`config.mk`:
```
export PLATFORM = asap7
export DESIGN_NAME = cpu_debug_run_ctrl
export DESIGN_NICKNAME = d
export VERILOG_FILES = /design/src/rtl/cpu_debug_run_ctrl.sv
export SDC_FILE = /design/constraint.sdc
export NUM_CORES = 1
export LEC_CHECK = 0
export BUFFER_PORTS_ARGS = -buffer_cell BUFx2_ASAP7_75t_R
export CAP_MARGIN = 10
export CORE_ASPECT_RATIO = 2
export CORE_UTILIZATION = 30
export CORNER = TC
export CTS_CLUSTER_DIAMETER = 10
export DETAILED_ROUTE_END_ITERATION = 12
export PLACE_DENSITY_LB_ADDON = 0.25
export SYNTH_ARGS = -nofsm -noshare
export SYNTH_HDL_FRONTEND = slang
export SYNTH_SLANG_ARGS = --single-unit
```
`constraint.sdc`:
```
# times in ps, capacitances in fF
create_clock -name i_w_clk -period 600 [get_ports i_w_clk]
set_input_delay 180 -clock i_w_clk [delete_from_list [all_inputs] [get_ports i_w_clk]]
set_output_delay 180 -clock i_w_clk [all_outputs]
set_load 5 [all_outputs]
```
`src/rtl/cpu_debug_run_ctrl.sv`:
```
// rtl/cpu_debug_run_ctrl.sv - run/step/breakpoint sequencer producing CPU clock-enable pulses
module cpu_debug_run_ctrl #(
    parameter int p_address_width = 10,
    parameter int p_divisor       = 4,
    parameter int p_no_cycles     = 1,
    parameter int p_sync_stages   = 2
) (
    input  logic                       i_w_clk,
    input  logic                       i_w_reset,
    input  logic                       i_w_step,
    input  logic                       i_w_run,
    input  logic                       i_w_halt,
    input  logic                       i_w_bp_en,
    input  logic [p_address_width-1:0] i_w_bp_addr,
    input  logic [p_address_width-1:0] i_w_pc,
    output logic                       o_w_cpu_ce,
    output logic [1:0]                 o_w_state,
    output logic                       o_w_bp_hit,
    output logic [15:0]                o_w_step_count
);

    localparam int lp_presc_w = (p_divisor > 1) ? $clog2(p_divisor) : 1;
    localparam int lp_cnt_w   = $clog2(p_no_cycles + 1);
    localparam logic [lp_presc_w-1:0] lp_presc_max = lp_presc_w'(p_divisor - 1);
    localparam logic [lp_cnt_w-1:0]   lp_cnt_load  = lp_cnt_w'(p_no_cycles);

    typedef enum logic [1:0] {
        S_HALT  = 2'd0,
        S_STEP  = 2'd1,
        S_RUN   = 2'd2,
        S_BREAK = 2'd3
    } state_t;

    state_t                   r_state;
    state_t                   w_next_state;
    logic [p_sync_stages-1:0] r_sync_step;
    logic [p_sync_stages-1:0] r_sync_run;
    logic [p_sync_stages-1:0] r_sync_halt;
    logic                     r_prev_step;
    logic                     r_prev_run;
    logic                     r_prev_halt;
    logic [lp_presc_w-1:0]    r_presc;
    logic [lp_presc_w-1:0]    w_presc_next;
    logic [lp_cnt_w-1:0]      r_pulses;
    logic [lp_cnt_w-1:0]      w_pulses_next;
    logic                     r_skip_bp;
    logic                     w_skip_next;
    logic                     r_ce;
    logic                     w_pulse;
    logic [15:0]              r_step_count;
    logic                     w_ev_step;
    logic                     w_ev_run;
    logic                     w_ev_halt;
    logic                     w_tick;
    logic                     w_bp_match;

    // Button synchronisers plus one delayed copy of each for rising-edge detection
    always_ff @(posedge i_w_clk or negedge i_w_reset) begin
        if (!i_w_reset) begin
            r_sync_step <= '0;
            r_sync_run  <= '0;
            r_sync_halt <= '0;
            r_prev_step <= 1'b0;
            r_prev_run  <= 1'b0;
            r_prev_halt <= 1'b0;
        end else begin
            r_sync_step <= {r_sync_step[p_sync_stages-2:0], i_w_step};
            r_sync_run  <= {r_sync_run[p_sync_stages-2:0], i_w_run};
            r_sync_halt <= {r_sync_halt[p_sync_stages-2:0], i_w_halt};
            r_prev_step <= r_sync_step[p_sync_stages-1];
            r_prev_run  <= r_sync_run[p_sync_stages-1];
            r_prev_halt <= r_sync_halt[p_sync_stages-1];
        end
    end

    assign w_ev_step  = r_sync_step[p_sync_stages-1] & ~r_prev_step;
    assign w_ev_run   = r_sync_run[p_sync_stages-1] & ~r_prev_run;
    assign w_ev_halt  = r_sync_halt[p_sync_stages-1] & ~r_prev_halt;
    assign w_tick     = (r_presc == lp_presc_max);
    // skip_bp lets a fresh RUN leave a PC that already sits on the breakpoint
    assign w_bp_match = i_w_bp_en && (i_w_pc == i_w_bp_addr) && !r_skip_bp;

    // State, prescaler, pulse budget and registered clock-enable
    always_ff @(posedge i_w_clk or negedge i_w_reset) begin
        if (!i_w_reset) begin
            r_state      <= S_HALT;
            r_presc      <= '0;
            r_pulses     <= '0;
            r_skip_bp    <= 1'b0;
            r_ce         <= 1'b0;
            r_step_count <= '0;
        end else begin
            r_state      <= w_next_state;
            r_presc      <= w_presc_next;
            r_pulses     <= w_pulses_next;
            r_skip_bp    <= w_skip_next;
            r_ce         <= w_pulse;
            r_step_count <= r_step_count + 16'(r_ce);
        end
    end

    // Next-state and pulse decision; halt outranks step, step outranks run
    always_comb begin
        w_next_state  = r_state;
        w_pulse       = 1'b0;
        w_pulses_next = r_pulses;
        w_skip_next   = r_skip_bp;
        w_presc_next  = '0;
        case (r_state)
            S_HALT, S_BREAK: begin
                if (w_ev_halt) begin
                    w_next_state = S_HALT;
                end else if (w_ev_step) begin
                    w_next_state  = S_STEP;
                    w_pulses_next = lp_cnt_load;
                end else if (w_ev_run) begin
                    w_next_state = S_RUN;
                    w_skip_next  = 1'b1;
                end
            end
            S_STEP: begin
                if (w_ev_halt || (r_pulses == '0)) begin
                    w_next_state = S_HALT;
                end else if (w_tick) begin
                    w_pulse       = 1'b1;
                    w_pulses_next = r_pulses - lp_cnt_w'(1);
                end
            end
            S_RUN: begin
                if (w_ev_halt) begin
                    w_next_state = S_HALT;
                end else if (w_tick) begin
                    if (w_bp_match) begin
                        w_next_state = S_BREAK;
                    end else begin
                        w_pulse     = 1'b1;
                        w_skip_next = 1'b0;
                    end
                end
            end
            default: w_next_state = S_HALT;
        endcase
        // Prescaler restarts on every state entry and idles at zero outside STEP/RUN
        if ((w_next_state == r_state) && ((r_state == S_STEP) || (r_state == S_RUN)) && !w_tick) begin
            w_presc_next = r_presc + lp_presc_w'(1);
        end
    end

    assign o_w_cpu_ce     = r_ce;
    assign o_w_state      = r_state;
    assign o_w_bp_hit     = (r_state == S_BREAK);
    assign o_w_step_count = r_step_count;

endmodule
```
==> load_flow_metrics.sql <==
INSERT INTO impl_metrics (metric_group, metric, value, unit) VALUES
('final_layout', 'final_common_cell', 'BUFx2_ASAP7_75t_R', ''),
('floorplanning', 'ios', '46', ''),
('detailed_routing', 'remaining_design_rule_violation_count', '0', ''),
('global_route', 'largest_net_degree_at_the_start_of_global_routing', '33', ''),
('power', 'seq_power_share', '41.3', '%'),
('detailed_routing', 'drtPass1Iterations', '4', ''),
('min_path', 'holdCritStartpoint', 'r_sync_step[0]', ''),
('detailed_routing', 'wirelength', '409', 'um'),
('power', 'power.share.switching', '34.1', '%'),
('detailed_routing', 'wl_m2', '137', 'um'),
('clock_network', 'number_of_buffers_created_by_cts', '5', ''),
('final_layout', 'layout.cell_area.non_filler', '30.8', 'um^2'),
('timing', 'fin_skew', '3.13', 'ps'),
('clock_network', 'clk_transition_reported_paths', '20', 'ps'),
('detailed_routing', 'detailroute.wirelength.m4', '30', 'um'),
('floorplanning', 'design.core.area', '74.8', 'um^2'),
('worst_setup_path', 'worst_ep_arrival_time', '206', 'ps'),
('synth', 'synthDistinctLibCells', '26', ''),
('clock_network', 'post_cts_hold_buffer_count', '0', ''),
('synth', 'synth_flop_cell', 'DFFASRHQNx1_ASAP7_75t_R', ''),
('worst_setup_path', 'crit_path_cell_trace', 'INVx1 > BUFx2', ''),
('worst_setup_path', 'setup.reg_to_reg.worst_slack', '316', 'ps'),
('worst_setup_path', 'cp-start-kind', 'register', ''),
('floorplanning', 'fp.dieW', '8.18', 'um'),
('detailed_routing', 'drt_iter0_markers', '34', ''),
('power', 'power.share.clock', '27.2', '%'),
('detailed_routing', 'm3_wirelength', '218', 'um'),
('global_route', 'global_route.overflow_total', '0', ''),
('clock_network', 'worst_skew_late_latency', '54', 'ps'),
('global_route', 'grt_first_pass_wirelength', '643', 'um'),
('floorplanning', 'die_h', '14.4', 'um'),
('synth', 'yosys_register_bits', '32', ''),
('placed_design', 'gp_congestion', '0.538', ''),
('timing', 'timing.fmax', '2590', 'MHz'),
('timing', 'slew_at_the_pin_with_the_worst_max_slew_slack', '149', 'ps'),
('worst_setup_path', 'critPathMaxFanout', '6', ''),
('final_layout', 'insertedDiodeCount', '0', ''),
('power', 'p_leak', '20.5', 'nW'),
('placed_design', 'port_buffers', '45', ''),
('power', 'power_density', '5250', 'nW/um^2'),
('detailed_routing', 'highest_layer', 'M5', ''),
('timing', 'count_of_final_hold_check_violations', '0', ''),
('timing', 'final.period_utilization', '64.3', '%'),
('timing', 'min_period', '386', 'ps'),
('clock_network', 'htree_num_levels', '2', ''),
('placed_design', 'place.detailed.hpwl', '322', 'um'),
('synth', 'synth_warnings', '1', ''),
('placed_design', 'dpl-instance-area', '30.0', 'um^2'),
('power', 'vdd_ir_drop_max', '1180', 'uV'),
('power', 'netSwitchingPower', '55.1', 'uW'),
('detailed_routing', 'drt-vias-per-instance', '4.68', ''),
('timing', 'timing_max_transition_violations_final', '0', ''),
('timing', 'slew_headroom', '53.6', '%'),
('clock_network', 'cts.root.buffer_cell', 'BUFx4_ASAP7_75t_R', ''),
('detailed_routing', 'dr_total_vias', '1474', ''),
('worst_setup_path', 'r2r-end', 'o_w_step_count[15]', ''),
('worst_setup_path', 'kind_of_end_point_of_the_critical_path', 'output port', ''),
('worst_setup_path', 'worst_r2r_start', 'o_w_cpu_ce', ''),
('floorplanning', 'floorplan.initialDensity', '30.7', '%'),
('detailed_routing', 'ant_nets', '0', ''),
('synth', 'fraction_of_synthesized_cell_area_taken_by_the_top_area_cell_type', '52.9', '%'),
('min_path', 'hold_path.class', 'reg2reg', ''),
('timing', 'setup_total_negative_slack', '0', 'ps'),
('clock_network', 'cts_resized', '0', ''),
('clock_network', 'cts-root-to-sink-buffers', '2', ''),
('clock_network', 'cts.sink_count', '32', ''),
('clock_network', 'postCtsSetupRepairBufs', '0', ''),
('final_layout', 'final_util', '41.2', '%'),
('outcome', 'status', 'finished, final reports clean', ''),
('detailed_routing', 'post_drt_wl_per_cell', '1.30', 'um'),
('synth', 'avgSynthCellArea', '0.160', 'um^2');
## flip-flops by register name, summed over array words and instances, names as in the netlist
| signal | cells |
|---|---|
| r_presc | 2 |
| o_w_state | 2 |
| o_w_step_count | 16 |
| r_sync_step | 2 |
| r_pulses | 1 |
| r_sync_run | 2 |
| r_prev_halt | 1 |
| r_sync_halt | 2 |
| r_prev_step | 1 |
| r_skip_bp | 1 |
| r_prev_run | 1 |
| o_w_cpu_ce | 1 |
## logic make-up after synthesis
family,after synthesis,share of synthesized area [%]
buf+inv,32,6.67
flops,32,52.9
compound gates,17,9.34
xor+xnor,21,14.9
simple gates,40,16.0
other cells,1,0.191
## per-layer routing
metal	vias to the layer above	global-route usage (%)
M1	576	-
M2	810	7.76
M3	70	9.65
M4	18	1.63
M5	0	2.98
M6	0	0
M7	-	0
## worst max-delay path: cells and delay by family, from the launching register on
family                 cells  cell delay (ps)
buffers and inverters      2               74
DFF                        1               77
## synth_stat cells (all sizes together) (2+ instances only)
cell and count:
AND2 9, AND3 5, BUF 2, DFFASRHQN 32, INV 30, NAND2 3, NOR2 4, OA21 3
OA211 4, OAI21 5, OR3 9, OR4 7, XNOR2 18, XOR2 3
## final cells by class
class | instances | area, um^2
Tie cell | 32 | 1.40
Inverter | 30 | 1.31
Fill cell | 423 | 44.0
Sequential cell | 32 | 12.1
Timing Repair Buffer | 45 | 3.28
Tap cell | 90 | 2.62
Multi-Input combinational cell | 78 | 9.24
Clock buffer | 8 | 0.831
## per-stage QoR
step                      instances  setup slack [ps]  hold slack (ps)
after detailed placement        307               252             47.1
final                           315               214             43.1
after CTS                       315               211             43.5
after floorplan                 174               274             46.6
after global routing            315               204             43.6
after global placement          307               252             46.9
## power by group through the flow
stage / logic [mW] / registers [mW] / clock network (mW)
CTS: 0.0514 / 0.0670 / 0.0457
detailed placement: 0.0512 / 0.0684 / 0
floorplan: 0.0418 / 0.0655 / 0
global route: 0.0535 / 0.0678 / 0.0475
finish: 0.0510 / 0.0669 / 0.0440
global placement: 0.0510 / 0.0681 / 0
## worst min-delay path by stage
stage / endpoint / cells past startpoint / slack, ps
floorplan: r_sync_halt[1] / 1 / 47
global placement: r_sync_halt[1] / 1 / 47
detailed placement: r_sync_run[1] / 1 / 47
CTS: r_sync_step[1] / 1 / 44
global route: r_sync_step[1] / 1 / 44
finish: r_sync_step[1] / 1 / 43
No activity file was read; power rests on OpenSTA's default activity.
